[src/rtl/vvrf_readback_serializer_pkg.sv]
// Shared types and helpers for the vvrf readback serializer.
package vvrf_readback_serializer_pkg;

    typedef enum logic [2:0] {
        IDLE,
        ISSUE,
        WAIT,
        SHIFT,
        FINISH
    } vvrf_rb_state_t;

    // Default vvrf geometry, matching the ALU cache port.
    localparam int VVRF_N          = 8;
    localparam int VVRF_DATA_WIDTH = 32;
    localparam int VVRF_MEM_W      = VVRF_N * VVRF_DATA_WIDTH;

    // Address width of a vvrf with `size` entries (at least one bit).
    function automatic int calc_addr_w(input int size);
        return (size > 1) ? $clog2(size) : 1;
    endfunction

    // Packed width of one N-lane vector.
    function automatic int calc_mem_width(input int n, input int dw);
        return n * dw;
    endfunction

    // Lane idx of a packed vector; lane 0 lives in the most significant lane slot.
    function automatic logic [VVRF_DATA_WIDTH-1:0] get_lane(
        input logic [VVRF_MEM_W-1:0] vec,
        input int                    idx
    );
        return vec[VVRF_MEM_W-1-idx*VVRF_DATA_WIDTH -: VVRF_DATA_WIDTH];
    endfunction

endpackage

[src/rtl/vvrf_readback_serializer_if.sv]
// Valid/ready lane stream from the serializer toward the host trace drain.
interface vvrf_readback_serializer_if #(
    parameter int DATA_WIDTH = 32
);
    logic [DATA_WIDTH-1:0] out_data;
    logic                  out_valid;
    logic                  out_ready;
    logic                  out_last;

    modport master (
        output out_data,
        output out_valid,
        output out_last,
        input  out_ready
    );

    modport slave (
        input  out_data,
        input  out_valid,
        input  out_last,
        output out_ready
    );
endinterface

[src/rtl/vvrf_readback_serializer.sv]
// Reads a run of vectors from the vvrf read port and streams them lane by lane.
module vvrf_readback_serializer
    import vvrf_readback_serializer_pkg::*;
#(
    parameter int  N           = 8,
    parameter int  DATA_WIDTH  = 32,
    parameter int  VVVRF_SIZE  = 8,
    parameter int  RAM_LATENCY = 1,
    localparam int ADDR_W      = calc_addr_w(VVVRF_SIZE),
    localparam int MEM_WIDTH   = calc_mem_width(N, DATA_WIDTH)
) (
    input  logic                 clk,
    input  logic                 reset,
    input  logic                 start,
    input  logic [ADDR_W-1:0]    start_addr,
    input  logic [ADDR_W:0]      num_vectors,
    output logic [ADDR_W-1:0]    mem_address,
    input  logic [MEM_WIDTH-1:0] mem_data,
    vvrf_readback_serializer_if.master out_if,
    output logic                 busy,
    output logic                 done
);

    localparam int LANE_W = (N > 1) ? $clog2(N) : 1;
    // The wait counter holds RAM_LATENCY-1 down to 0.
    localparam int WAIT_W = (RAM_LATENCY > 1) ? $clog2(RAM_LATENCY) : 1;

    localparam logic [LANE_W-1:0] LAST_LANE = LANE_W'(N - 1);
    localparam logic [WAIT_W-1:0] WAIT_INIT = WAIT_W'(RAM_LATENCY - 1);
    localparam logic [ADDR_W:0]   ONE_VEC   = (ADDR_W + 1)'(1);

    vvrf_rb_state_t        state;
    logic [MEM_WIDTH-1:0]  shreg;
    logic [LANE_W-1:0]     lane;
    logic [ADDR_W:0]       remaining;
    logic [WAIT_W-1:0]     wait_cnt;
    logic                  out_valid_q;
    logic                  fire;

    assign fire             = out_valid_q && out_if.out_ready;
    assign out_if.out_valid = out_valid_q;
    assign out_if.out_data  = shreg[MEM_WIDTH-1 -: DATA_WIDTH];
    // Derived only from registers, so it holds steady while a beat is stalled.
    assign out_if.out_last  = out_valid_q && (lane == LAST_LANE) && (remaining == ONE_VEC);
    assign busy             = (state != IDLE);

    // Control FSM, address/count tracking and the lane shift register.
    always_ff @(posedge clk) begin
        if (reset) begin
            state       <= IDLE;
            mem_address <= '0;
            shreg       <= '0;
            lane        <= '0;
            remaining   <= '0;
            wait_cnt    <= '0;
            out_valid_q <= 1'b0;
            done        <= 1'b0;
        end else begin
            done <= 1'b0;
            case (state)
                IDLE: begin
                    if (start) begin
                        if (num_vectors == '0) begin
                            state <= FINISH;
                            done  <= 1'b1;
                        end else begin
                            remaining   <= num_vectors;
                            mem_address <= start_addr;
                            state       <= ISSUE;
                        end
                    end
                end
                ISSUE: begin
                    wait_cnt <= WAIT_INIT;
                    state    <= WAIT;
                end
                WAIT: begin
                    if (wait_cnt == '0) begin
                        shreg       <= mem_data;
                        lane        <= '0;
                        out_valid_q <= 1'b1;
                        state       <= SHIFT;
                    end else begin
                        wait_cnt <= wait_cnt - 1'b1;
                    end
                end
                SHIFT: begin
                    if (fire) begin
                        shreg <= shreg << DATA_WIDTH;
                        if (lane == LAST_LANE) begin
                            lane        <= '0;
                            out_valid_q <= 1'b0;
                            if (remaining > ONE_VEC) begin
                                // Address wraps naturally: VVVRF_SIZE is a power of two.
                                mem_address <= mem_address + 1'b1;
                                remaining   <= remaining - 1'b1;
                                state       <= ISSUE;
                            end else begin
                                state <= FINISH;
                                done  <= 1'b1;
                            end
                        end else begin
                            lane <= lane + 1'b1;
                        end
                    end
                end
                FINISH: begin
                    state <= IDLE;
                end
                default: begin
                    state <= IDLE;
                end
            endcase
        end
    end

endmodule

[src/flat_wrapper.sv]
// flat-port wrapper written by rule: the top's interface ports become plain ports
module vvrf_readback_serializer_flat import vvrf_readback_serializer_pkg::*;
#(
    parameter int  N           = 8,
    parameter int  DATA_WIDTH  = 32,
    parameter int  VVVRF_SIZE  = 8,
    parameter int  RAM_LATENCY = 1,
    localparam int ADDR_W      = calc_addr_w(VVVRF_SIZE),
    localparam int MEM_WIDTH   = calc_mem_width(N, DATA_WIDTH)
)
  (clk, reset, start, start_addr, num_vectors, mem_address, mem_data, busy, done, out_if_out_data, out_if_out_valid, out_if_out_last, out_if_out_ready);
  vvrf_readback_serializer_if #(.DATA_WIDTH(DATA_WIDTH)) out_if_i ();
  input  logic clk;
  input  logic reset;
  input  logic start;
  input  logic [ADDR_W-1:0] start_addr;
  input  logic [ADDR_W:0] num_vectors;
  output logic [ADDR_W-1:0] mem_address;
  input  logic [MEM_WIDTH-1:0] mem_data;
  output logic busy;
  output logic done;
  output wire logic [$bits(out_if_i.out_data)-1:0] out_if_out_data;
  output wire logic [$bits(out_if_i.out_valid)-1:0] out_if_out_valid;
  output wire logic [$bits(out_if_i.out_last)-1:0] out_if_out_last;
  input wire logic [$bits(out_if_i.out_ready)-1:0] out_if_out_ready;
  assign out_if_out_data = out_if_i.out_data;
  assign out_if_out_valid = out_if_i.out_valid;
  assign out_if_out_last = out_if_i.out_last;
  assign out_if_i.out_ready = out_if_out_ready;
  vvrf_readback_serializer #(.N(N), .DATA_WIDTH(DATA_WIDTH), .VVVRF_SIZE(VVVRF_SIZE), .RAM_LATENCY(RAM_LATENCY)) u_core (.clk(clk), .reset(reset), .start(start), .start_addr(start_addr), .num_vectors(num_vectors), .mem_address(mem_address), .mem_data(mem_data), .out_if(out_if_i), .busy(busy), .done(done));
endmodule
[config.mk]
export PLATFORM = asap7
export DESIGN_NAME = vvrf_readback_serializer_flat
export DESIGN_NICKNAME = d
export VERILOG_FILES = /design/src/rtl/vvrf_readback_serializer_pkg.sv /design/src/rtl/vvrf_readback_serializer_if.sv /design/src/rtl/vvrf_readback_serializer.sv /design/src/flat_wrapper.sv
export SDC_FILE = /design/constraint.sdc
export NUM_CORES = 1
export LEC_CHECK = 0
export BUFFER_PORTS_ARGS = -buffer_cell BUFx2_ASAP7_75t_R
export CORE_MARGIN = 1.2
export CORE_UTILIZATION = 45
export CORNER = BC
export CTS_CLUSTER_SIZE = 8
export DETAILED_ROUTE_END_ITERATION = 10
export PLACE_DENSITY = 0.74
export SYNTH_ARGS = -nofsm -noshare
export SYNTH_HDL_FRONTEND = slang
export SYNTH_SLANG_ARGS = --single-unit
export TNS_END_PERCENT = 20
[constraint.sdc]
# times in ps, capacitances in fF
create_clock -name clk -period 180 [get_ports clk]
set_clock_uncertainty 15 [all_clocks]
set_input_delay 27 -clock clk [delete_from_list [all_inputs] [get_ports clk]]
set_output_delay 27 -clock clk [all_outputs]
set_load 3 [all_outputs]
# [Word-level counts from Yosys, hierarchy flattened]
# Index checks and enable logic that the tools add are counted.
# W data, S select, Z words.
[classes] n_addsub=4 order_cmp=1 eq_ne=11 mux=38 n_reduce_logical=13
[ops] operator="$mux W256" count=2
[ops] operator="$pmux W256 S2" count=1
[ops] operator="$mux W3" count=14
[ops] operator="$mux W4" count=5
[ops] operator="$pmux W3 S2" count=2
[ops] operator="$pmux W3 S4" count=1
[ops] operator="$mux W1" count=9
[ops] operator="$pmux W4 S2" count=1
[ops] operator="$reduce_and A4 Y1" count=2
[ops] operator="$add A3 B1 Y3 const B" count=2
[ops] operator="$eq A3 B2 Y1 const B" count=2
[ops] operator="$ne A2 B1 Y1 const B" count=3
[ops] operator="$ne A2 B2 Y1 const B" count=3
[ops] operator="$pmux W1 S2" count=3
[ops] operator="$reduce_and A6 Y1" count=1
[ops] operator="$reduce_bool A2 Y1" count=3
[ops] operator="$eq A4 B1 Y1 const B" count=1
[ops] operator="$gt A4 B1 Y1 const B" count=1
[ops] operator="$logic_not A4 Y1" count=1
[ops] operator="$sub A4 B1 Y4 const B" count=1
[ops] operator="$eq A3 B1 Y1 const B" count=1
[ops] operator="$eq A3 B3 Y1 const B" count=1
[ops] operator="$logic_and A1 B1 Y1" count=3
[ops] operator="$logic_not A3 Y1" count=1
[ops] operator="other kinds (3)" count=3
[word_totals] register_bits=272 inputBits=267 output_inout_bits=39 elab_cells=75

# [Longest topological paths before layout]
[logic_depth] depth_word=5 ltp_mapped=9 ltp_nobuf=5

# [Least setup slack after synthesis]
# No wires, ideal clock.
[synth_timing] path_type="flip-flop to flip-flop" start="reg u_core.state[2]" end="reg u_core.mem_address[2]" setup_time_ps=15.4 arrival_time_ps=173.3 t_required_ps=149.6 slack_ps=-23.7 path_stages_with_launch=10 n_path_buf=4 synth_period_minus_slack_ps=203.7 cell_sequence="DFFHQNx1 > BUFx6f > INVx2 > OR3x1 > BUFx3 > BUFx6f > BUFx4f > OA21x2 > NAND2x1 > AO32x1"
[synth_via] elab_chain_cells=3 word_cells_on_any_way=10 cone_classes="6 x eq/ne; 1 x mux; 3 x reduce/logical"
[synth_lines] element="start, declared" line_no="vvrf_readback_serializer.sv:32" source="vvrf_rb_state_t state;"
[synth_lines] element="start signal, assigned" line_no="vvrf_readback_serializer.sv:50" source="state <= IDLE;"
[synth_lines] element="start signal, assigned" line_no="vvrf_readback_serializer.sv:64" source="state <= FINISH;"
[synth_lines] element="start signal, assigned" line_no="vvrf_readback_serializer.sv:69" source="state <= ISSUE;"
[synth_lines] element="$eq A3 B2 Y1 or $logic_not A3 Y1 (tied branches)" line_no="vvrf_readback_serializer.sv:60" source="case (state)"
[synth_lines] element="$ne A2 B1 Y1 (no line) (tied with other cells)"
[synth_lines] element="$reduce_and A6 Y1 (no line)"
[synth_lines] element="end signal, assigned" line_no="vvrf_readback_serializer.sv:68" source="mem_address <= start_addr;"
[synth_lines] element="end signal, assigned" line_no="vvrf_readback_serializer.sv:95" source="mem_address <= mem_address + 1'b1;"
[synth_lines] element="end, declared" line_no="vvrf_readback_serializer.sv:17" source="output logic [ADDR_W-1:0] mem_address,"
# Several ways; a longest one is shown, not always the timed one.
# A chain may end at the register's enable or synchronous reset.

# [Worst setup path in the final report]
[layout_timing] start="reg u_core.state[2]" end="reg u_core.shreg[226]"
[layout_via] elab_chain_cells=3 word_cells_on_any_way=7 cone_classes="4 x eq/ne; 1 x mux; 2 x reduce/logical"
[layout_lines] element="$eq A3 B2 Y1" line_no="vvrf_readback_serializer.sv:60"
[layout_lines] element="$ne A2 B1 Y1 (no line) (tied with other cells)"
[layout_lines] element="$reduce_and A3 Y1 (no line)"
[layout_lines] element="end signal, assigned" line_no="vvrf_readback_serializer.sv:79" source="shreg <= mem_data;"
[layout_lines] element="end signal, assigned" line_no="vvrf_readback_serializer.sv:89" source="shreg <= shreg << DATA_WIDTH;"
[layout_lines] element="end, declared" line_no="vvrf_readback_serializer.sv:33" source="logic [MEM_WIDTH-1:0] shreg;"
# Several ways; a longest one is shown, not always the timed one.

==> results.toml <==
[clocking]
clockBufferDepth = 3
cts_tree = "built"
clk_latency_ps = 73
cts.sinks = 271
cts_max_level = 2
ctsRootBufferMaster = "BUFx4"
cts_buffers = 39
path_clk_slew_ps = 11

[floorplan]
dieArea_um2 = 546
core_region_area_um2 = 434
rows = 77
die_w_um = 23.4
io_pins = 306
die_h_um = 23.4
initial_core_util_pct = 45.6

[job]
max_cap_violations = 0

[setup_path]
cp-end-kind = "register"
cp_slowest_cell = "OR3x4"
worstReg2RegStart = "u_core.state[2]"
worstSetupPathType = "register to register"
cp_max_fo = 8
r2r_cells = 9
arrival_ps = 278
timing.rr.end = "u_core.shreg[226]"
max_stage_delay_ps = 40
cpMostUsedCell = "BUFx12f"
crit_required_ps = 223
worstPathCellList = "BUFx3 > INVx3 > OR3x4 > BUFx12f > BUFx12f > BUFx6f > BUFx12f > OA211x2 > AOI211x1"
start_kind = "register"
rrSetupSlack_ps = -55

[synth]
yosys.cell_count.top_type = "DFFHQNx1"
syn_inst = 1345
synth_fp_nets = 1612
ys_top_cells_by_count = "DFFHQNx1, NAND2x1, OA211x2, AOI211x1, BUFx2"
synthesis.area_um2 = 198
synth-seq-cells = 271
synth_top_area_share_pct = 39.9
synth_area_leaders = "DFFHQNx1, AOI211x1, OA211x2"
async_flop_share_pct = 0
yosysSeqAreaShare_pct = 39.9
ys_warn_count = 1
syn-mean-instance-area_um2 = 0.147
ys_types = 31
synth_top_area_cell = "DFFHQNx1"
synth-main-ff-cell = "DFFHQNx1"

[final_layout]
fin_nets = 2820
final_util_pct = 72.0
final_layout_size_suffix_gt1_share_pct = 66.3
diodes = 0
final_cell_area_um2 = 313
synthToLayoutAreaGrowth_pct = 58.0

[power]
p_int_mw = 5.16
power.leakage_nw = 211
power_mw = 7.28
p_switching_mw = 2.12
comb_power_share_pct = 33.7
seqPwrFrac_pct = 41.6
power.density_nw_per_um2 = 23300
irDropWorstVdd_uv = 12000
p_clk_share_pct = 24.7
p_sw_share_pct = 29.1

[detailed_routing]
routed_via_density = 7.28
route.vias.total = 19700
first_pass_iters = 4
drc = 0
drtAntennaViolNets = 0
wl_per_cell_um = 2.59
drtIter0Drc = 418
finalWirelength_mm = 7.02

[sta]
setup_viol = 290
fmax_mhz = 4250
max_slew_margin_pct = 73.5
drv_slew = 0
hold_slack_ps = -3.10
hold_viol = 2
final.setup.worst_slack_ps = -55.2
rsz0062_at_grt = "yes"
tightest_slew_ps = 84.6
fin_crit_sh_pct = 131
fin_crit_ps = 235

[placed_design]
dpl_cell_area_um2 = 223
io_buffers = 305
place.gp.congestion = 0.558
hpwl_mm = 3.36

[status]
status = "finished, violations left"
violations = "hold timing, setup timing"

[grt]
grt_pass1_wl_mm = 8.28
grt_usage_pct = 11.5
grt_pass1_vias = 15600
gr-total-overflow = 0
grt_max_degree = 53

[worst_hold_path]
min_to = "u_core.shreg[91]"
hp-class = "input port to register"
hold_start = "mem_data[91]"
hold_depth = 6
layout by cell type, fill, tap and decap left out, types with 3 or more instances in the layout:
master / Yosys / final
BUFx4: 0 / 6
OA21x2: 10 / 10
OR4x1: 3 / 3
BUFx4f: 10 / 9
NAND2x2: 0 / 12
INVx1: 75 / 73
INVx2: 2 / 3
AOI211x1: 224 / 224
NOR2x1: 8 / 7
OAI21x1: 5 / 5
AND2x2: 39 / 38
BUFx6f: 13 / 80
BUFx3: 42 / 100
AND3x1: 4 / 3
AO21x1: 8 / 7
BUFx2: 110 / 1093
DFFHQNx1: 271 / 270
NAND2x1: 234 / 222
AO32x1: 38 / 38
BUFx8: 0 / 36
OR3x1: 4 / 3
BUFx12f: 2 / 62
OA211x2: 229 / 229
power by group through the flow:
stage / Combinational [mW] / Clock, mW / Sequential (mW)
after floorplan: 1.27 / 0 / 3.04
after global placement: 1.59 / 0 / 3.08
after detailed placement: 1.61 / 0 / 3.08
after CTS: 2.05 / 1.79 / 3.02
after global routing: 2.53 / 1.88 / 3.04
final: 2.45 / 1.80 / 3.03
registers in the layout, indices dropped and copies added (netlist names):
| signal | flops |
|---|---|
| u_core.state | 3 |
| u_core.remaining | 4 |
| u_core.out_if.out_valid | 1 |
| u_core.done | 1 |
| u_core.mem_address | 3 |
| u_core.shreg | 256 |
| u_core.lane | 3 |
worst max-delay path: cells and delay by family (launching register included):
family / cells / cell delay [ps]
buffers and inverters: 6 / 82
and+or+nand+nor: 1 / 40
DFF: 1 / 40
AOI/OAI and AO/OA: 2 / 36
per-layer routing:
layer,wire length (um),up-vias,part of all wire (%),global-route usage [%]
M1,-,7276,-,-
M2,2380,10500,34,26.6
M3,3580,1675,51,22.7
M4,716,289,10,3.38
M5,335,2,4.8,3.33
M6,0,2,0,0
M7,0,-,0,0
worst max path at each step:
stage	start	to	slack (ps)
2_1_floorplan	u_core.state[2]	u_core.shreg[226]	-21
3_3_place_gp	u_core.state[2]	u_core.shreg[79]	-29
3_5_place_dp	u_core.state[2]	u_core.shreg[80]	-31
4_1_cts	u_core.remaining[2]	out_if_out_last	-54
5_1_grt	u_core.remaining[3]	out_if_out_last	-62
6_report	u_core.state[2]	u_core.shreg[226]	-55
logic make-up (layout without fill, tap and decap cells):
kind of cell | Yosys count | count (layout) | share of synthesized area (%)
buf+inv | 255 | 1464 | 9.47
compound gates | 519 | 519 | 37.1
simple gates | 299 | 300 | 13.4
flops | 271 | 271 | 39.9
xor+xnor | 1 | 1 | 0.0810
final cells by class:
type / instances / area [um^2]
well taps: 154 / 4.49
fillers: 1524 / 122
inverters: 78 / 3.51
repair buffers: 1343 / 117
clock buffers: 43 / 6.95
flip-flops and latches: 271 / 79.0
multi-input cells: 820 / 101
through the flow:
stage / instances / hold slack (ps) / setup slack (ps) / TNS, ps
final: 2709 / -3.10 / -55.2 / -10843
after global routing: 2709 / -7.10 / -61.8 / -12334
after CTS: 2223 / -31.7 / -53.8 / -9032
after detailed placement: 1747 / 24.2 / -30.7 / -6165
after global placement: 1747 / 24.3 / -28.5 / -5834
after floorplan: 1345 / 23.2 / -20.6 / -4521
timing repair:
item | in CTS | in global routing
pin swaps | 188 | 69
setup buffers | 26 | 22
endpoints found under the hold margin | 270 | 270
setup endpoints to repair | 306 | 308
resized for setup | 199 | 87
hold buffers | 372 | 452
gates cloned | 35 | 20
Power figures use the tool's default switching activity.
